Note: the PDK is modified. The flow below ran on IHP SG13G2 with a modified .lib file, in which the cells' delays, pin capacitances and power were randomly rescaled. The results are therefore not those of the original IHP SG13G2. The other PDK files (.lef, .gds, wire RC) are unchanged.

File: config.mk
export PLATFORM = ihp-sg13g2
export DESIGN_NAME = dbg_clock_ctrl
export DESIGN_NICKNAME = d
export VERILOG_FILES = /design/src/rtl/dbg_pkg.sv /design/src/rtl/dbg_clock_ctrl_bp_match.sv /design/src/rtl/dbg_clock_ctrl.sv
export SDC_FILE = /design/constraint.sdc
export NUM_CORES = 1
export LEC_CHECK = 0
export BUFFER_PORTS_ARGS = -buffer_cell sg13g2_buf_2
export CAP_MARGIN = 30
export CORE_AREA = 24 24 97 100
export DETAILED_ROUTE_END_ITERATION = 8
export DIE_AREA = 0 0 121 124
export HOLD_SLACK_MARGIN = 0.12
export LIB_FILES = /design/modified/sg13g2_stdcell_typ_1p20V_25C.lib
export PLACE_DENSITY = 0.92
export SYNTH_ARGS = -nofsm -noshare
export SYNTH_HDL_FRONTEND = slang
export SYNTH_SLANG_ARGS = --single-unit
File: constraint.sdc
create_clock -name clk -period 2 [get_ports clk]
set_clock_uncertainty 0.1 [all_clocks]
set_input_delay 0.4 -clock clk [delete_from_list [all_inputs] [get_ports clk]]
set_output_delay 0.4 -clock clk [all_outputs]
set_load 0.05 [all_outputs]
File: src/rtl/dbg_pkg.sv
// Shared encodings for the debug run-control sequencer: command opcodes,
// run states and halt causes.
package dbg_pkg;

  localparam int DBG_XLEN   = 32;
  localparam int DBG_STEP_W = 16;

  typedef enum logic [2:0] {
    OP_NOP    = 3'd0,
    OP_RUN    = 3'd1,
    OP_HALT   = 3'd2,
    OP_STEP   = 3'd3,
    OP_SET_BP = 3'd4,
    OP_CLR_BP = 3'd5
  } dbg_op_e;

  typedef enum logic [1:0] {
    ST_HALTED   = 2'd0,
    ST_RUNNING  = 2'd1,
    ST_STEPPING = 2'd2
  } dbg_state_e;

  typedef enum logic [1:0] {
    CAUSE_RESET = 2'd0,
    CAUSE_HOST  = 2'd1,
    CAUSE_STEP  = 2'd2,
    CAUSE_BP    = 2'd3
  } dbg_cause_e;

endpackage

File: src/rtl/dbg_clock_ctrl_bp_match.sv
// Breakpoint register and PC comparator; the hit is suppressed for the first
// enabled cycle after the core leaves HALTED so the host can resume from it.
module dbg_bp_match
  import dbg_pkg::*;
#(
  parameter int XLEN = DBG_XLEN
) (
  input  logic            clk,
  input  logic            rst,
  input  logic            set_bp,
  input  logic            clr_bp,
  input  logic [XLEN-1:0] bp_addr_in,
  input  logic [XLEN-1:0] reg_pc,
  input  logic            active,
  input  logic            leave_halt,
  output logic            bp_hit
);

  logic [XLEN-1:0] addr_q, addr_d;
  logic            valid_q, valid_d;
  logic            skip_q, skip_d;

  // Next-state for breakpoint address, valid flag and skip-first flag.
  always_comb begin
    addr_d  = addr_q;
    valid_d = valid_q;
    skip_d  = skip_q;
    if (set_bp) begin
      addr_d  = bp_addr_in;
      valid_d = 1'b1;
    end else if (clr_bp) begin
      valid_d = 1'b0;
    end else begin
      valid_d = valid_q;
    end
    if (leave_halt) begin
      skip_d = 1'b1;
    end else if (active) begin
      skip_d = 1'b0;
    end else begin
      skip_d = skip_q;
    end
  end

  // Breakpoint state registers.
  always_ff @(posedge clk) begin
    if (rst) begin
      addr_q  <= '0;
      valid_q <= 1'b0;
      skip_q  <= 1'b0;
    end else begin
      addr_q  <= addr_d;
      valid_q <= valid_d;
      skip_q  <= skip_d;
    end
  end

  assign bp_hit = active && valid_q && !skip_q && (reg_pc == addr_q);

endmodule

File: src/rtl/dbg_clock_ctrl.sv
// Debug run-control sequencer owning the core clock enable.
// Breakpoint support is built only when DBG_BREAKPOINT_EN is defined.
module dbg_clock_ctrl
  import dbg_pkg::*;
#(
  parameter int XLEN   = DBG_XLEN,
  parameter int STEP_W = DBG_STEP_W
) (
  input  logic              clk,
  input  logic              rst,
  input  logic              cmd_valid,
  output logic              cmd_ready,
  input  logic [2:0]        cmd_op,
  input  logic [XLEN-1:0]   cmd_arg,
  input  logic [XLEN-1:0]   reg_pc,
  output logic              core_clk_en,
  output logic              halted,
  output logic [1:0]        halt_cause,
  output logic [STEP_W-1:0] steps_left
);

  dbg_state_e        state_q, state_d;
  dbg_cause_e        cause_q, cause_d;
  logic [STEP_W-1:0] steps_q, steps_d;
  logic              accept_s;
  logic              bp_hit_s;
  logic [STEP_W-1:0] step_n_s;

  assign accept_s = cmd_valid && cmd_ready;
  assign step_n_s = cmd_arg[STEP_W-1:0];

  // Run-state next-state logic; a breakpoint hit outranks every other event.
  always_comb begin
    state_d = state_q;
    cause_d = cause_q;
    steps_d = steps_q;
    case (state_q)
      ST_HALTED: begin
        if (accept_s) begin
          case (cmd_op)
            OP_RUN:  state_d = ST_RUNNING;
            OP_HALT: cause_d = CAUSE_HOST;
            OP_STEP: begin
              if (step_n_s != {STEP_W{1'b0}}) begin
                state_d = ST_STEPPING;
                steps_d = step_n_s;
              end else begin
                state_d = ST_HALTED;
              end
            end
            default: state_d = ST_HALTED;
          endcase
        end else begin
          state_d = ST_HALTED;
        end
      end
      ST_RUNNING: begin
        if (bp_hit_s) begin
          state_d = ST_HALTED;
          cause_d = CAUSE_BP;
        end else if (accept_s && (cmd_op == OP_HALT)) begin
          state_d = ST_HALTED;
          cause_d = CAUSE_HOST;
        end else begin
          state_d = ST_RUNNING;
        end
      end
      ST_STEPPING: begin
        if (bp_hit_s) begin
          state_d = ST_HALTED;
          cause_d = CAUSE_BP;
          steps_d = {STEP_W{1'b0}};
        end else if (steps_q == {{(STEP_W-1){1'b0}}, 1'b1}) begin
          state_d = ST_HALTED;
          cause_d = CAUSE_STEP;
          steps_d = {STEP_W{1'b0}};
        end else begin
          steps_d = steps_q - {{(STEP_W-1){1'b0}}, 1'b1};
        end
      end
      default: begin
        state_d = ST_HALTED;
        steps_d = {STEP_W{1'b0}};
      end
    endcase
  end

  // Run-state registers.
  always_ff @(posedge clk) begin
    if (rst) begin
      state_q <= ST_HALTED;
      cause_q <= CAUSE_RESET;
      steps_q <= '0;
    end else begin
      state_q <= state_d;
      cause_q <= cause_d;
      steps_q <= steps_d;
    end
  end

`ifdef DBG_BREAKPOINT_EN
  logic set_bp_s, clr_bp_s, leave_halt_s, active_s;

  assign set_bp_s     = accept_s && (cmd_op == OP_SET_BP);
  assign clr_bp_s     = accept_s && (cmd_op == OP_CLR_BP);
  assign active_s     = (state_q != ST_HALTED);
  assign leave_halt_s = (state_q == ST_HALTED) && (state_d != ST_HALTED);

  dbg_bp_match #(.XLEN(XLEN)) u_bp_match (
    .clk        (clk),
    .rst        (rst),
    .set_bp     (set_bp_s),
    .clr_bp     (clr_bp_s),
    .bp_addr_in (cmd_arg),
    .reg_pc     (reg_pc),
    .active     (active_s),
    .leave_halt (leave_halt_s),
    .bp_hit     (bp_hit_s)
  );
`else
  logic unused_bp_s;

  assign unused_bp_s = ^{cmd_arg, reg_pc};
  assign bp_hit_s    = 1'b0;
`endif

  // Reset gates the enable immediately so no edge escapes during reset.
  assign core_clk_en = (state_q != ST_HALTED) && !bp_hit_s && !rst;
  assign halted      = (state_q == ST_HALTED);
  assign halt_cause  = cause_q;
  assign steps_left  = steps_q;
  assign cmd_ready   = (state_q != ST_STEPPING);

endmodule
File: ihp-sg13g2_excerpts/config.mk
# From ihp-sg13g2/config.mk (excerpt)
# A value set with ?= is a default, which the design's own settings replace.
export DONT_USE_CELLS += \
sg13g2_lgcp_1 \
sg13g2_sighold \
sg13g2_slgcp_1 \
sg13g2_dfrbp_2
export CORE_MARGIN ?= 17.5
export PLACE_DENSITY ?= 0.65
export MIN_ROUTING_LAYER    ?= Metal2
export MAX_ROUTING_LAYER    ?= Metal5
File: ihp-sg13g2_excerpts/tech.lef
# From ihp-sg13g2/lef/sg13g2_tech.lef (excerpt)
LAYER Metal2
  TYPE ROUTING ;
  DIRECTION VERTICAL ;
  PITCH 0.48 ;
  WIDTH 0.20 ;
END Metal2
LAYER Metal3
  TYPE ROUTING ;
  DIRECTION HORIZONTAL ;
  PITCH 0.42 ;
  WIDTH 0.20 ;
END Metal3
LAYER Metal4
  TYPE ROUTING ;
  DIRECTION VERTICAL ;
  PITCH 0.48 ;
  WIDTH 0.20 ;
END Metal4
LAYER Metal5
  TYPE ROUTING ;
  DIRECTION HORIZONTAL ;
  PITCH 0.42 ;
  WIDTH 0.20 ;
END Metal5
# From ihp-sg13g2/lef/sg13g2_stdcell.lef (excerpt)
SITE CoreSite
  CLASS CORE ;
  SIZE 0.48 BY 3.78 ;
END CoreSite
File: ihp-sg13g2_excerpts/setRC.tcl
# From ihp-sg13g2/setRC.tcl (excerpt)
# Resistance in kohm and capacitance in pF, per um of wire. Final timing uses extracted values instead.
set_layer_rc -layer Metal2 -resistance 2.53519E-03 -capacitance 1.69121E-04
set_layer_rc -layer Metal3 -resistance 1.54329E-03 -capacitance 1.82832E-04
set_layer_rc -layer Metal4 -resistance 6.31424E-04 -capacitance 1.66454E-04
set_layer_rc -layer Metal5 -resistance 6.84051E-04 -capacitance 8.57431E-05
set_wire_rc -signal -resistance 2.07259E-03 -capacitance 1.73072E-04
set_wire_rc -clock -resistance 2.48603E-03 -capacitance 1.44812E-04
File: ihp-sg13g2_excerpts/modified/cells.lib
/* Modified .lib (not the original IHP SG13G2 values) */
/* Excerpt of the modified library that the flow read. It holds, for a selection of cell families,
   the type with the most total area after synthesis of the first run. Some cells of the worst setup
   path after layout of the first run are included. Some of that path's arcs have their delay table,
   with only the index points near the path's slews and loads. The other tables are samples, cut to
   their first index points. Other cells, attributes and tables are omitted. */
/* /design/modified/sg13g2_stdcell_typ_1p20V_25C.lib (modified) */
library (sg13g2_stdcell_typ_1p20V_25C) {
  delay_model : table_lookup;
  capacitive_load_unit (1,pf);
  leakage_power_unit : "1pW";
  time_unit : "1ns";
  voltage_unit : "1V";
  nom_voltage : 1.2;
  power_lut_template (POWER_7x7ds1) {
    variable_1 : input_transition_time;
    variable_2 : total_output_net_capacitance;
  }
  lu_table_template (TIMING_DELAY_7x7ds1) {
    variable_1 : input_net_transition;
    variable_2 : total_output_net_capacitance;
  }
  power_lut_template (passive_POWER_7x1ds1) {
    variable_1 : input_transition_time;
  }
  cell (sg13g2_a21oi_1) {
    area : 9.072;
    cell_leakage_power : 152.254;
    pin (Y) {
      direction : "output";
      function : "!((A1*A2)+B1)";
      max_capacitance : 0.3;
      timing () {
        related_pin : "A2";
        timing_sense : negative_unate;
        timing_type : combinational;
        cell_fall (TIMING_DELAY_7x7ds1) {
          index_1 ("0.0186, 0.0966, 0.174, 0.3294");
          index_2 ("0.001, 0.0234, 0.039");
          values ( \
            "0.0472245, 0.149302, 0.218433", \
            "0.0783272, 0.18963, 0.259334", \
            "0.0987724, 0.224557, 0.297067", \
            "0.127209, 0.282158, 0.363091" \
          );
        }
      }
      internal_power () {
        related_pin : "B1";
        rise_power (POWER_7x7ds1) {
          index_1 ("0.0186, 0.0966, 0.174");
          index_2 ("0.001, 0.0234, 0.039");
          values ( \
            "0.00293236, 0.00351742, 0.00346345", \
            "0.00285463, 0.00319201, 0.00325482", \
            "0.00305599, 0.00309192, 0.00316972" \
          );
        }
      }
    }
    pin (A1) {
      direction : "input";
      capacitance : 0.00310434;
    }
    pin (A2) {
      direction : "input";
      capacitance : 0.00314097;
    }
    pin (B1) {
      direction : "input";
      capacitance : 0.00296464;
    }
  }
  cell (sg13g2_and2_1) {
    area : 9.072;
    cell_leakage_power : 231.185;
    pin (X) {
      direction : "output";
      function : "(A*B)";
      max_capacitance : 0.3;
      timing () {
        related_pin : "A";
        timing_sense : positive_unate;
        timing_type : combinational;
        cell_rise (TIMING_DELAY_7x7ds1) {
          index_1 ("0.0186, 0.0966, 0.174");
          index_2 ("0.001, 0.0234, 0.039");
          values ( \
            "0.0596677, 0.121574, 0.160907", \
            "0.0886385, 0.151421, 0.190685", \
            "0.10765, 0.171176, 0.210643" \
          );
        }
      }
    }
    pin (A) {
      direction : "input";
      capacitance : 0.00195777;
    }
    pin (B) {
      direction : "input";
      capacitance : 0.00195281;
    }
  }
  cell (sg13g2_buf_1) {
    area : 7.2576;
    cell_leakage_power : 170.991;
    pin (X) {
      direction : "output";
      function : "A";
      max_capacitance : 0.3;
    }
    pin (A) {
      direction : "input";
      capacitance : 0.00185598;
    }
  }
  cell (sg13g2_buf_2) {
    area : 9.072;
    pin (X) {
      direction : "output";
      function : "A";
      max_capacitance : 0.6;
      timing () {
        related_pin : "A";
        timing_sense : positive_unate;
        timing_type : combinational;
        cell_fall (TIMING_DELAY_7x7ds1) {
          index_1 ("0.0186, 0.0966");
          index_2 ("0.001, 0.0468");
          values ( \
            "0.040902, 0.0821206", \
            "0.0652102, 0.1073" \
          );
        }
      }
    }
    pin (A) {
      direction : "input";
      capacitance : 0.00214779;
    }
  }
  cell (sg13g2_dfrbpq_1) {
    area : 48.9888;
    cell_leakage_power : 474.78;
    pin (Q) {
      direction : "output";
      function : "IQ";
      max_capacitance : 0.3;
      timing () {
        related_pin : "CLK";
        timing_sense : non_unate;
        timing_type : rising_edge;
        cell_rise (TIMING_DELAY_7x7ds1) {
          index_1 ("0.0186, 0.0966");
          index_2 ("0.001, 0.0234, 0.039");
          values ( \
            "0.114108, 0.161736, 0.193357", \
            "0.141535, 0.189582, 0.221288" \
          );
        }
      }
    }
    pin (CLK) {
      direction : "input";
      capacitance : 0.00227114;
      internal_power () {
        rise_power (passive_POWER_7x1ds1) {
          index_1 ("0.0186, 0.0966, 0.174");
          values ( \
            "0.0165702, 0.0159907, 0.0160303" \
          );
        }
      }
    }
    pin (D) {
      direction : "input";
      capacitance : 0.00116409;
    }
    pin (RESET_B) {
      direction : "input";
      capacitance : 0.00417106;
    }
    ff (IQ,IQN) {
      clear : "RESET_B'";
      clocked_on : "CLK";
      next_state : "D";
    }
  }
  cell (sg13g2_inv_1) {
    area : 5.4432;
    cell_leakage_power : 69.9336;
    pin (Y) {
      direction : "output";
      function : "!(A)";
      max_capacitance : 0.3;
      timing () {
        related_pin : "A";
        timing_sense : negative_unate;
        timing_type : combinational;
        cell_rise (TIMING_DELAY_7x7ds1) {
          index_1 ("0.0186, 0.0966, 0.174");
          index_2 ("0.001, 0.0234");
          values ( \
            "0.0217986, 0.0899907", \
            "0.0422234, 0.135022", \
            "0.0524269, 0.170692" \
          );
        }
      }
    }
    pin (A) {
      direction : "input";
      capacitance : 0.00212191;
    }
  }
  cell (sg13g2_nand2_1) {
    area : 7.2576;
    cell_leakage_power : 90.1826;
    pin (Y) {
      direction : "output";
      function : "!(A*B)";
      max_capacitance : 0.3;
    }
    pin (A) {
      direction : "input";
      capacitance : 0.00225103;
    }
    pin (B) {
      direction : "input";
      capacitance : 0.00232293;
    }
  }
  cell (sg13g2_nand4_1) {
    area : 10.8864;
    pin (Y) {
      direction : "output";
      function : "!(A*B*C*D)";
      max_capacitance : 0.3;
      timing () {
        related_pin : "D";
        timing_sense : negative_unate;
        timing_type : combinational;
        cell_fall (TIMING_DELAY_7x7ds1) {
          index_1 ("0.0966, 0.174, 0.3294");
          index_2 ("0.001, 0.0234");
          values ( \
            "0.10553, 0.281285", \
            "0.122705, 0.304033", \
            "0.147915, 0.343395" \
          );
        }
      }
    }
    pin (A) {
      direction : "input";
      capacitance : 0.0022394;
    }
    pin (B) {
      direction : "input";
      capacitance : 0.00234807;
    }
    pin (C) {
      direction : "input";
      capacitance : 0.00236267;
    }
    pin (D) {
      direction : "input";
      capacitance : 0.00233949;
    }
  }
  cell (sg13g2_nor2b_1) {
    area : 9.072;
    cell_leakage_power : 224.044;
    pin (Y) {
      direction : "output";
      function : "!(A+!B_N)";
      max_capacitance : 0.3;
    }
    pin (A) {
      direction : "input";
      capacitance : 0.00254343;
    }
    pin (B_N) {
      direction : "input";
      capacitance : 0.00197136;
    }
  }
  cell (sg13g2_nor4_1) {
    area : 10.8864;
    pin (Y) {
      direction : "output";
      function : "!(A+B+C+D)";
      max_capacitance : 0.3;
      timing () {
        related_pin : "A";
        timing_sense : negative_unate;
        timing_type : combinational;
        cell_rise (TIMING_DELAY_7x7ds1) {
          index_1 ("0.0186, 0.0966, 0.174");
          index_2 ("0.001, 0.0234");
          values ( \
            "0.105442, 0.348168", \
            "0.128457, 0.371892", \
            "0.143791, 0.389464" \
          );
        }
      }
    }
    pin (A) {
      direction : "input";
      capacitance : 0.00259847;
    }
    pin (B) {
      direction : "input";
      capacitance : 0.00261261;
    }
    pin (C) {
      direction : "input";
      capacitance : 0.00258593;
    }
    pin (D) {
      direction : "input";
      capacitance : 0.00246435;
    }
  }
  cell (sg13g2_o21ai_1) {
    area : 9.072;
    cell_leakage_power : 193.759;
    pin (Y) {
      direction : "output";
      function : "!((A1+A2)*B1)";
      max_capacitance : 0.3;
      timing () {
        related_pin : "A1";
        timing_sense : negative_unate;
        timing_type : combinational;
        cell_rise (TIMING_DELAY_7x7ds1) {
          index_1 ("0.0186, 0.0966");
          index_2 ("0.001, 0.0234, 0.039");
          values ( \
            "0.0507995, 0.169957, 0.251548", \
            "0.0724647, 0.194584, 0.276391" \
          );
        }
      }
      internal_power () {
        related_pin : "B1";
        rise_power (POWER_7x7ds1) {
          index_1 ("0.0186, 0.0966");
          index_2 ("0.001, 0.0234, 0.039");
          values ( \
            "0.00283087, 0.00368933, 0.00367658", \
            "0.0025745, 0.00329479, 0.00335993" \
          );
        }
      }
    }
    pin (A1) {
      direction : "input";
      capacitance : 0.00323669;
    }
    pin (A2) {
      direction : "input";
      capacitance : 0.00320698;
    }
    pin (B1) {
      direction : "input";
      capacitance : 0.00308124;
    }
  }
  cell (sg13g2_or4_1) {
    area : 14.5152;
    cell_leakage_power : 101.769;
    pin (X) {
      direction : "output";
      function : "(A+B+C+D)";
      max_capacitance : 0.3;
      timing () {
        related_pin : "A";
        timing_sense : positive_unate;
        timing_type : combinational;
        cell_rise (TIMING_DELAY_7x7ds1) {
          index_1 ("0.0186, 0.0966");
          index_2 ("0.001, 0.0234, 0.039");
          values ( \
            "0.068901, 0.139935, 0.185004", \
            "0.112843, 0.18372, 0.228804" \
          );
        }
      }
    }
    pin (A) {
      direction : "input";
      capacitance : 0.00238082;
    }
    pin (B) {
      direction : "input";
      capacitance : 0.00229738;
    }
    pin (C) {
      direction : "input";
      capacitance : 0.00226724;
    }
    pin (D) {
      direction : "input";
      capacitance : 0.00219171;
    }
  }
  cell (sg13g2_tiehi) {
    area : 7.2576;
    cell_leakage_power : 56.9048;
    pin (L_HI) {
      direction : "output";
      function : "1";
    }
  }
  cell (sg13g2_xor2_1) {
    area : 14.5152;
    cell_leakage_power : 293.859;
    pin (X) {
      direction : "output";
      function : "(A^B)";
      max_capacitance : 0.3;
      timing () {
        related_pin : "A";
        timing_sense : non_unate;
        timing_type : combinational;
        cell_rise (TIMING_DELAY_7x7ds1) {
          index_1 ("0.0186, 0.0966, 0.174");
          index_2 ("0.001, 0.0234, 0.039");
          values ( \
            "0.0552026, 0.179227, 0.264171", \
            "0.0820992, 0.210341, 0.295561", \
            "0.098559, 0.236532, 0.322466" \
          );
        }
      }
    }
    pin (A) {
      direction : "input";
      capacitance : 0.00551546;
    }
    pin (B) {
      direction : "input";
      capacitance : 0.00493019;
    }
  }
}
# results with the modified .lib
# Word-level counts from Yosys, hierarchy flattened
# Index checks and enable logic that the tools add are counted.
# W data, S select, Z words.
[word_totals]
reg_bits = 20
latch_bits = 0
mem_bits_rw = 0
rom_bits = 0
in_bits = 70
out_inout_bits = 21
word_cells = 46
memories = 0
[op_classes]
add_sub_neg = 1
multipliers = 0
div = 0
n_lt_le_gt_ge = 0
eq_ne = 14
shifts = 0
muxes = 16
bitwise_logic = 1
reduce_logical = 11
[op_table]
columns = ["cell", "n"]
rows = [
  ["$mux W16", 4],
  ["$pmux W16 S3", 1],
  ["$pmux W2 S3", 3],
  ["$eq A16 B1 Y1 const B", 1],
  ["$reduce_bool A16 Y1", 1],
  ["$sub A16 B1 Y16 const B", 1],
  ["$mux W2", 7],
  ["$ne A2 B1 Y1 const B", 4],
  ["$eq A3 B2 Y1 const B", 2],
  ["$ne A2 B2 Y1 const B", 3],
  ["$reduce_and A5 Y1", 1],
  ["$reduce_and A4 Y1", 1],
  ["$eq A3 B1 Y1 const B", 1],
  ["$logic_and A1 B1 Y1", 3],
  ["$ne A3 B3 Y1 const B", 1],
  ["$reduce_bool A3 Y1", 1],
  ["$eq A2 B1 Y1 const B", 1],
  ["$eq A2 B2 Y1 const B", 1],
  ["$logic_not A2 Y1", 1],
  ["$reduce_and A2 Y1", 1],
  ["$reduce_bool A2 Y1", 1],
  ["$logic_not A1 Y1", 1],
  ["$mux W1", 1],
  ["$not A1 Y1", 1],
]

# Longest topological paths before layout
# Gate-level depths: netlist of the first run.
[logic_depth]
ltp_word = 5
depth_mapped = 7
ltp_nobuf = 6

# Least setup slack after synthesis of the first run
# Ideal clock, no wire load.
[synth_path]
path_kind = "input to register"
from = "input cmd_arg[11]"
to = "register steps_q[8] (netlist: steps_left[8])"
setup_ns = 0.090
arrival_time_ns = 1.100
required_ns = 1.810
path_slack_ns = 0.710
path_stages = 6
path_buffers = 1
path_cell_list = "nor4_1 nand4_1 a21oi_2 buf_1 nand3b_1 o21ai_1"
[synth_via]
elab_chain_cells = 3
[synth_lines]
columns = ["element", "line_no", "rtl"]
rows = [
  ["start, declared", "dbg_clock_ctrl.sv:14", "input logic [XLEN-1:0] cmd_arg,"],
  ["$reduce_bool A16 Y1", "dbg_clock_ctrl.sv:44", "if (step_n_s != {STEP_W{1'b0}}) begin"],
  ["$ne A2 B1 Y1 (no source line)", "--", ""],
  ["$reduce_and A4 Y1 (no source line)", "--", ""],
  ["end signal, assigned", "dbg_clock_ctrl.sv:97", "steps_q <= steps_d;"],
  ["end, declared", "dbg_clock_ctrl.sv:24", "logic [STEP_W-1:0] steps_q, steps_d;"],
]
# No other way between the ends.
# A chain may end at the register's enable or synchronous reset.

# Worst setup path in the final report of the first run
[layout_path]
from = "input cmd_arg[11]"
to = "register steps_q[13] (netlist: steps_left[13])"
# The elaborated chain is that of the path after synthesis.

# Cells and area after synthesis of the first run, for the excerpt's cell types
[synth_cells_by_type]
columns = ["lib_cell", "n", "total_area_um2"]
rows = [
  ["dfrbpq_1", 20, 979.8],
  ["o21ai_1", 23, 208.7],
  ["a21oi_1", 20, 181.4],
  ["nor2b_1", 17, 154.2],
  ["buf_1", 10, 72.6],
  ["or4_1", 5, 72.6],
  ["nor4_1", 6, 65.3],
  ["inv_1", 8, 43.5],
  ["nand2_1", 6, 43.5],
  ["xor2_1", 2, 29.0],
  ["and2_1", 3, 27.2],
  ["nand4_1", 1, 10.9],
  ["buf_2", 1, 9.1],
  ["tiehi", 1, 7.3],
  ["types not in the excerpt (16)", 63, 627.5],
  ["all cells", 186, 2532.6],
]

# Cell delays on the worst setup path of the routed design of the first run
# Extracted parasitics: loads include the wires, and delays are computed at the effective capacitance, not at the whole load.
[layout_path_start]
path_kind = "input to register"
port_arrival_ns = 0.4000
[layout_arcs]
columns = ["lib_cell", "pins", "edges", "input_wire_delay_ns", "in_slew_ns", "fanout", "load_pF", "cell_delay_ns"]
rows = [
  ["buf_2", "A to X", "fall to fall", 0.0000, 0.0001, 2, 0.0088, 0.0421],
  ["nor4_1", "A to Y", "fall to rise", 0.0000, 0.0172, 1, 0.0097, 0.1996],
  ["nand4_1", "D to Y", "rise to fall", 0.0002, 0.1946, 3, 0.0128, 0.2226],
  ["a21oi_2", "A1 to Y", "fall to rise", 0.0000, 0.1834, 7, 0.0358, 0.2181],
  ["buf_1", "A to X", "rise to rise", 0.0008, 0.1890, 8, 0.0376, 0.1424],
  ["a21oi_1", "A2 to Y", "rise to fall", 0.0008, 0.1066, 1, 0.0039, 0.0955],
  ["a21oi_1", "A2 to Y", "fall to rise", 0.0000, 0.0554, 1, 0.0037, 0.0910],
]
[layout_path_end]
arrival_time_ns = 1.4131
required_ns = 1.9252
path_slack_ns = 0.5120

# results with the modified .lib
==> results of run 1 <==
## cells in the final DEF (no fill, tap or decap), drive strengths merged, types with 3 or more instances in the layout
cell,netlist,final
nand2b,3,3
or3,3,3
or2,4,4
a22oi,7,7
nor2,19,19
inv,8,8
nand2,6,6
a21o,3,3
nor2b,17,17
a21oi,21,21
and2,3,3
nand3,4,4
o21ai,23,23
buf,13,60
or4,5,5
dfrbpq,20,20
nor4,6,6
nor3,10,10
tiehi,1,20
## critical path, cell delays in order
cell and delay [ns]:
buf_2 0.04, nor4_1 0.20, nand4_1 0.22, a21oi_2 0.22, buf_1 0.14, a21oi_1 0.10, a21oi_1 0.09
## registers in the layout, indices dropped and copies added, names as in the netlist
signal,cells
steps_left,16
halt_cause,2
state_q,2
## layer usage
layer	track usage, %	vias up	share of wire (%)
Metal1	-	790	-
Metal2	15.1	669	51
Metal3	8.50	69	43
Metal4	0.0611	0	5.4
Metal5	0	-	0
## power by group
| part | total (mW) | internal [mW] | switching, mW |
|---|---|---|---|
| combinational | 0.219 | 0.0969 | 0.123 |
| sequential | 0.860 | 0.849 | 0.0110 |
| clock | 0.178 | 0.102 | 0.0763 |
## worst paths after layout
check / startpoint / endpoint / slack (ns)
worst min-delay path: state_q[1] / state_q[0] / 0.13
worst min register to register: state_q[1] / state_q[0] / 0.13
worst max-delay path: cmd_arg[11] / steps_left[13] / 0.51
worst max register to register: steps_left[2] / steps_left[12] / 0.68
## Yosys cell counts
master / count / area (um2)
nor2_1: 19 / 138
o21ai_1: 23 / 209
tiehi: 1 / 7.26
buf_4: 2 / 29.0
a21oi_1: 20 / 181
buf_1: 10 / 72.6
nand4_1: 1 / 10.9
nand3_1: 4 / 36.3
dfrbpq_1: 20 / 980
or2_1: 4 / 36.3
xnor2_1: 1 / 14.5
or4_1: 5 / 72.6
inv_1: 8 / 43.5
or3_1: 3 / 38.1
and2_1: 3 / 27.2
nand2b_1: 3 / 27.2
nor3_1: 9 / 81.6
xor2_1: 2 / 29.0
a221oi_1: 2 / 29.0
a21o_1: 3 / 38.1
nand2_1: 6 / 43.5
a22oi_1: 7 / 75.9
and4_1: 1 / 14.5
and3_1: 2 / 25.4
nand3b_1: 1 / 12.7
nor4_1: 6 / 65.3
buf_2: 1 / 9.07
nor3_2: 1 / 16.3
nor2b_1: 17 / 154
a21oi_2: 1 / 14.5
## kinds of logic after synthesis
kind of cell              count (synthesis)
and+or+nand+nor                          85
xor gates and xnor gates                  3
other                                     1
buffers and inverters                    21
DFF                                      20
AOI/OAI and AO/OA                        56
## stage by stage
step	hold slack [ns]	utilization, %	instance area, um2	std cells	setup WS (ns)
6_report	0.126	59.3	3110	252	0.512
5_1_grt	0.139	59.3	3110	252	0.410
4_1_cts	0.122	59.3	3110	252	0.531
3_5_place_dp	0.116	57.9	3040	247	0.422
3_3_place_gp	0.112	57.9	3040	247	0.471
2_1_floorplan	0.214	-	2670	205	0.710
## cell type report
cell class	count	area (um2)
fill	290	2130
inverter	8	43.5
tie	20	145
timing repair buffer	55	475
clock buffer	5	72.6
multi-input combinational	144	1390
sequential	20	980
==> impl_metrics.tcl, run 1 <==
set metrics [dict create \
    cts_buffers 5 \
    fin_setup_tns_ns 0 \
    critical_path_required_ns 1.93 \
    cts_resized 0 \
    vias 1528 \
    fp.dieH_um 124 \
    n_tap_cell 0 \
    ir_drop_mv 4.40 \
    ys_seq_area_share_pct 38.7 \
    status "completed" \
    hold_viol_final 0 \
    hpwlAfterDp_um 5150 \
    clk_latency_ns 0.12 \
    ys_ff_latch 20 \
    grt_max_degree 9 \
    wl_metal3_um 2720 \
    io_buffers 42 \
    die-area_um2 15000 \
    drt_first_iter_violations 137 \
    wl_per_cell_um 25.0 \
    cts_root_buf "buf_4" \
    layout-drive-gt1-share_pct 19.4 \
    start_kind "input pin" \
    fin_crit_sh_pct 74.4 \
    path_clk_slew_ns 0.02 \
    drt-total-wl_um 6310 \
    grt_pass1_wl_um 9420 \
    syn-instance-count 186 \
    die_w_um 121 \
    grt_pass1_vias 1460 \
    area_growth_pct 22.7 \
    synth_compound_area_share_pct 21.6 \
    grt_overflow 0 \
    synth_area_um2 2530 \
    synth_cell_type_count 30 \
    synth_comb_area_leader "simple AND/OR/NAND/NOR gates" \
    ioPinCount 91 \
    core-area_um2 5240 \
    yosys_warnings 1 \
    crit_fanout 8 \
    vias_per_cell 6.06 \
    report.final.slew_viol_count 0 \
    dr_wl_metal4_um 342 \
    cts_hold_buf 0 \
    drt_first_pass_iters 4 \
    arrival_ns 1.41 \
    antenna_found_initial 0 \
    max_slew_margin_pct 87.6 \
    tightest_slew_ns 0.311 \
    critPathKind "in2reg" \
    ff2ff_path_depth 5 \
    synth.avg_cell_area_um2 13.6 \
    endpoint_kind "flop" \
    finalNetCount 324 \
    fin_crit_ns 1.49 \
    ant_nets 0 \
    rsz0062_at_grt "false" \
    num_rows 19 \
    remaining_drc_errors 0 \
    hold_class "reg2reg" \
    synth_xor_area_share_pct 1.72 \
    grtUsageTotal_pct 5.75 \
    cts.path.max_buffers 2 \
    initial_core_util_pct 48.3 \
    min_delay_path_depth 1 \
    diodes 0 \
    clock_sinks 20 \
    gp_congestion 0.512 \
    leakagePower_nw 158 \
    drv_fanout 0 \
    htreeDepth 2 \
    power_density_nw_per_um2 405 \
    cts_setup_buffers 0 \
    power_mw 1.26 \
    fmaxAchievable_mhz 672 \
    yosys.area_share.simple_pct 31.6 \
    synthMuxAreaShare_pct 0 \
    cts_tree "built" \
    setup_viol 0 \
    cap_viol_max_count 0 \
    wl_metal2_um 3240 \
]
Power figures use the tool's default switching activity.
==> run 2: changes to the inputs <==
--- a/config.mk
+++ b/config.mk
@@ -5,14 +5,15 @@
 export SDC_FILE = /design/constraint.sdc
 export NUM_CORES = 1
 export LEC_CHECK = 0
+export ABC_AREA = 1
 export BUFFER_PORTS_ARGS = -buffer_cell sg13g2_buf_2
 export CAP_MARGIN = 30
-export CORE_AREA = 24 24 97 100
+export CORE_AREA = 24 24 99 102
 export DETAILED_ROUTE_END_ITERATION = 8
-export DIE_AREA = 0 0 121 124
+export DIE_AREA = 0 0 123 126
 export HOLD_SLACK_MARGIN = 0.12
 export LIB_FILES = /design/modified/sg13g2_stdcell_typ_1p20V_25C.lib
-export PLACE_DENSITY = 0.92
+export PLACE_DENSITY = 0.88
 export SYNTH_ARGS = -nofsm -noshare
 export SYNTH_HDL_FRONTEND = slang
 export SYNTH_SLANG_ARGS = --single-unit
==> constraint.sdc (replaced) <==
create_clock -name clk -period 1.39 [get_ports clk]
set_clock_uncertainty 0.1 [all_clocks]
set_input_delay 0.278 -clock clk [delete_from_list [all_inputs] [get_ports clk]]
set_output_delay 0.278 -clock clk [all_outputs]
set_load 0.05 [all_outputs]
# results with the modified .lib
==> impl_metrics.tcl, run 2 <==
set metrics [dict create \
    regArea_um2 980 \
    netlist_top_cells_count "39 x inv_1, 34 x o21ai_1, 26 x nor2_1" \
    ant_nets 0 \
    core-area_um2 5380 \
    yosys_warnings 1 \
    fmaxAchievable_mhz 823 \
    power_density_nw_per_um2 599 \
    cts_buffers 5 \
    n_tap_cell 0 \
    cts_resized 0 \
    ys_ff_latch 20 \
    critPathKind "in2reg" \
    start_kind "input pin" \
    synth_area_um2 2510 \
    fin_crit_sh_pct 87.4 \
    endpoint_kind "flop" \
    antenna_found_initial 0 \
    ys_seq_area_share_pct 39.0 \
    drt-total-wl_um 5920 \
    tightest_slew_ns 0.216 \
    critical_path_required_ns 1.31 \
    leakagePower_nw 163 \
    synth_area_leader_cell "dfrbpq_1" \
    worst_slack_ns 0.175 \
    gp_congestion 0.547 \
    cp_top_family "simple AND/OR/NAND/NOR gates" \
    wl_per_cell_um 21.5 \
    hpwlAfterDp_um 4960 \
    grt_pass1_wl_um 9400 \
    hold_class "reg2reg" \
    multiInputGateArea_um2 1210 \
    rsz0062_at_grt "false" \
    finalNetCount 347 \
    remaining_drc_errors 0 \
    grt_pass1_vias 1510 \
    fin_setup_tns_ns 0 \
    cts_tree "built" \
    drv_fanout 0 \
    grt_max_degree 9 \
    die-area_um2 15500 \
    clk_latency_ns 0.12 \
    drt_first_pass_iters 4 \
    cts_root_buf "buf_4" \
    diodes 0 \
    yosys-top-cells-area "dfrbpq_1 39%, o21ai_1 12%, inv_1 8.5%" \
    power_mw 1.86 \
    io_buffers 42 \
    cp_common_cell "nand2_1" \
    cp_cell_sequence "buf_2 -> inv_1 -> nand3b_1 -> nor3_1 -> nand2_1 -> nand2_1 -> nand2_1 -> buf_1 -> o21ai_1 -> nand2_1 -> a21oi_1" \
    yosysMostFrequentCell "inv_1" \
    synth_top_flop_cell "dfrbpq_1" \
    grtUsageTotal_pct 5.36 \
    vias_per_cell 5.37 \
    initial_core_util_pct 46.7 \
    syn-instance-count 202 \
    drt_first_iter_violations 96 \
    cts.path.max_buffers 2 \
    fin_crit_ns 1.22 \
    die_w_um 123 \
    clock_sinks 20 \
    arrival_ns 1.14 \
    cts_hold_buf 0 \
    setup_viol 0 \
    final_cell_mix "42 x buf_2, 39 x inv_1, 34 x o21ai_1, 26 x nor2_1" \
    crit_fanout 8 \
    cp.buffers_inverters 3 \
    synth_cell_type_count 24 \
    num_rows 19 \
    report.final.slew_viol_count 0 \
    synth.top_cell.area_share_pct 39.0 \
    layout-drive-gt1-share_pct 20.4 \
    cts_setup_buffers 0 \
    vias 1477 \
    area_growth_pct 23.7 \
    n_fill_cell 318 \
    grt_overflow 0 \
    synth.avg_cell_area_um2 12.4 \
    status "completed" \
    ioPinCount 91 \
    ir_drop_mv 9.66 \
    fp.dieH_um 126 \
    htreeDepth 2 \
    hold_viol_final 0 \
    cpMaxStageDelayCell "nand2_1" \
    path_clk_slew_ns 0.03 \
    max_slew_margin_pct 91.4 \
    final_common_cell "buf_2" \
    largest_reg_flops 16 \
    cap_viol_max_count 0 \
    cpPeakStageDelay_ns 0.14 \
    post-place-ws_ns 0.0542 \
]
-- run 2: cell count changes after synthesis, moves of 3 or more --
cell,before,now
o21ai_1,23,34
or3_1,3,0
nor2_1,19,26
a21o_1,3,0
or2_1,4,0
nand2_1,6,13
or4_1,5,0
nor2_2,0,5
buf_1,10,3
inv_1,8,39
nor4_1,6,1
nor2b_1,17,6
-- run 2: path summary, 6_finish.rpt --
path                       from              to  slack, ns  cells after the start
setup / recovery     cmd_arg[4]  steps_left[12]       0.17                     11
hold / removal    halt_cause[1]   halt_cause[1]       0.15                      2
setup reg to reg  steps_left[1]  steps_left[12]       0.17                      7
hold reg to reg   halt_cause[1]   halt_cause[1]       0.15                      2
-- run 2: layout make-up --
class	instances	area share, %
Sequential cell	20	31.5
Timing Repair Buffer	56	15.5
Clock buffer	5	2.34
Inverter	39	6.83
Multi-Input combinational cell	135	39.1
Tie cell	20	4.67
-- run 2: worst register-to-register path, stage by stage (launching register included) --
cell      delay [ns]
dfrbpq_1        0.16
nor2_2          0.07
nand3_1         0.21
nor3_2          0.19
nand2_2         0.12
nor3_1          0.11
o21ai_1         0.06
a21oi_1         0.09
-- run 2: kinds of logic after synthesis --
family | count (synthesis) | synth area share, %
AND/OR/NAND/NOR | 75 | 25.7
AO/OA/AOI/OAI | 57 | 20.9
buffers and inverters | 46 | 12.4
flip-flops | 20 | 39.0
XOR/XNOR | 3 | 1.73
other | 1 | 0.289
-- run 2: report_power, final --
group | internal (mW) | switching (mW)
clock | 0.147 | 0.114
combinational | 0.140 | 0.205
sequential | 1.23 | 0.0205
-- run 2: metal layers --
metal   wire length, um  global-route usage, %  vias to the layer above  part of all wire (%)
Metal3             2510                   8.25                       38                    42
Metal5                0                      0                        -                     0
Metal1                -                      -                      795                     -
Metal2             3220                   13.9                      644                    54
Metal4              186                      0                        0                   3.1
-- run 2: per-stage QoR --
stage	cell area [um2]	hold slack, ns	cells	utilization (%)
final	3110	0.150	275	57.8
after global routing	3110	0.173	275	57.8
after CTS	3110	0.155	275	57.8
after detailed placement	3030	0.150	270	56.4
after global placement	3030	0.123	270	56.4
after floorplan	2650	0.136	221	-
==> run 3: changes to the inputs <==
--- a/config.mk
+++ b/config.mk
@@ -11,6 +11,7 @@
 export CORE_AREA = 24 24 99 102
 export DETAILED_ROUTE_END_ITERATION = 8
 export DIE_AREA = 0 0 123 126
+export GPL_TIMING_DRIVEN = 0
 export HOLD_SLACK_MARGIN = 0.12
 export LIB_FILES = /design/modified/sg13g2_stdcell_typ_1p20V_25C.lib
 export PLACE_DENSITY = 0.88
# results with the modified .lib
==> impl_metrics.tcl, run 3 (synthesis gave the netlist of run 2 again) <==
set metrics [dict create \
    p_comb_share_pct 19.0 \
    fmaxAchievable_mhz 791 \
    drt_first_pass_iters 4 \
    gp_congestion 0.546 \
    fin_crit_sh_pct 90.9 \
    hpwlAfterDp_um 5040 \
    max_slew_margin_pct 91.0 \
    crit_fanout 8 \
    ioPinCount 91 \
    sw_frac_of_total_pct 18.2 \
    remaining_drc_errors 0 \
    fin_setup_tns_ns 0 \
    htreeDepth 2 \
    wl_per_cell_um 21.9 \
    initial_core_util_pct 46.7 \
    final_common_cell "buf_2" \
    wl_metal3_um 2620 \
    fp.dieH_um 126 \
    grt_pass1_wl_um 9230 \
    clk_latency_ns 0.12 \
    die_w_um 123 \
    rsz0062_at_grt "false" \
    arrival_ns 1.19 \
    vias_per_cell 5.41 \
    cts_tree "built" \
    n_fill_cell 301 \
    wl_metal2_um 3150 \
    final_cell_mix "42 x buf_2, 39 x inv_1, 34 x o21ai_1, 25 x nor2_1" \
    grt_max_degree 9 \
    ant_nets 0 \
    diodes 0 \
    place_inst 270 \
    core-area_um2 5380 \
    n_tap_cell 0 \
    dr_wl_metal4_um 247 \
    io_buffers 41 \
    grtUsageTotal_pct 5.28 \
    cts.path.max_buffers 2 \
    clock_sinks 20 \
    largest_reg_flops 16 \
    hold_class "reg2reg" \
    drv_fanout 0 \
    antenna_found_initial 0 \
    grt_pass1_vias 1473 \
    cts_root_buf "buf_4" \
    die-area_um2 15500 \
    critPathKind "in2reg" \
    start_kind "input pin" \
    num_rows 19 \
    postLayoutCellArea_um2 3170 \
    drt_first_iter_violations 113 \
    power_mw 1.87 \
    area_growth_pct 26.2 \
    ir_drop_mv 5.88 \
    endpoint_kind "flop" \
    multiInputGateArea_um2 1230 \
    power.internal_mw 1.53 \
    report.final.slew_viol_count 0 \
    power_frac_seq_pct 67.1 \
    min_delay_path_depth 2 \
    hold_viol_final 0 \
    leakagePower_nw 166 \
    ff2ff_path_depth 12 \
    layout-drive-gt1-share_pct 22.9 \
    stdcell_count 275 \
    drt-total-wl_um 6010 \
    dpl_cell_area_um2 3080 \
    p_sw_mw 0.340 \
    regArea_um2 980 \
    critical_path_required_ns 1.32 \
    fin_crit_ns 1.26 \
    setup_viol 0 \
    grt_overflow 0 \
    power_density_nw_per_um2 590 \
    finalNetCount 347 \
    path_clk_slew_ns 0.03 \
    clockPowerShare_pct 13.9 \
    hold_slack_ns 0.129 \
    vias 1487 \
    tightest_slew_ns 0.226 \
    status "completed" \
    cts_buffers 5 \
    cap_viol_max_count 0 \
]
-- run 3: power groups by stage --
stage,Clock (mW),Combinational (mW),Sequential [mW]
3_3_place_gp,0,0.335,1.26
5_1_grt,0.289,0.386,1.26
4_1_cts,0.267,0.351,1.26
3_5_place_dp,0,0.350,1.26
2_1_floorplan,0,0.205,1.31
6_report,0.259,0.356,1.25
-- run 3: through the flow --
| stage | worst slack, ns | util, % |
|---|---|---|
| 2_1_floorplan | 0.287 | - |
| 3_3_place_gp | 0.171 | 56.2 |
| 3_5_place_dp | -0.0484 | 57.3 |
| 4_1_cts | 0.0728 | 58.6 |
| 5_1_grt | 0.0343 | 58.9 |
| 6_report | 0.126 | 58.9 |
-- run 3: worst paths after layout --
| check | from | slack [ns] | end |
|---|---|---|---|
| worst max-delay path | cmd_arg[11] | 0.13 | steps_left[14] |
| worst min-delay path | halt_cause[1] | 0.13 | halt_cause[1] |
| worst max register to register | state_q[0] | 0.20 | steps_left[9] |
| worst min register to register | halt_cause[1] | 0.13 | halt_cause[1] |
-- run 3: what timing repair did --
| action | in CTS | in global routing |
|---|---|---|
| setup endpoints to repair | 0 | 13 |
| setup buffers | 0 | 0 |
| gates resized for setup | 0 | 4 |
| hold buffers | 0 | 0 |
-- run 3: layout make-up --
class | count | share of cell area [%]
plain buffers | 7 | 3.09
clock buffers | 5 | 2.29
inverters | 39 | 6.70
multi-input cells | 135 | 38.8
flip-flops and latches | 20 | 30.9
tie cells | 20 | 4.58
repair buffers | 49 | 13.6
-- run 3: worst max-delay path: stages --
cell,delay (ns)
buf_2,0.04
inv_1,0.04
nand4_1,0.15
nor2_2,0.07
nand2_1,0.06
nand2_1,0.05
nand2_2,0.06
buf_4,0.06
buf_2,0.08
buf_8,0.06
buf_1,0.10
o21ai_1,0.09
a21oi_1,0.04
-- run 3: routing by layer --
metal   part of all wire [%]  GRT usage, %  up-vias
Metal1                     -             -      799
Metal5                     0             0        -
Metal4                   4.1             0        0
Metal2                    52          13.6      640
Metal3                    44          8.21       48
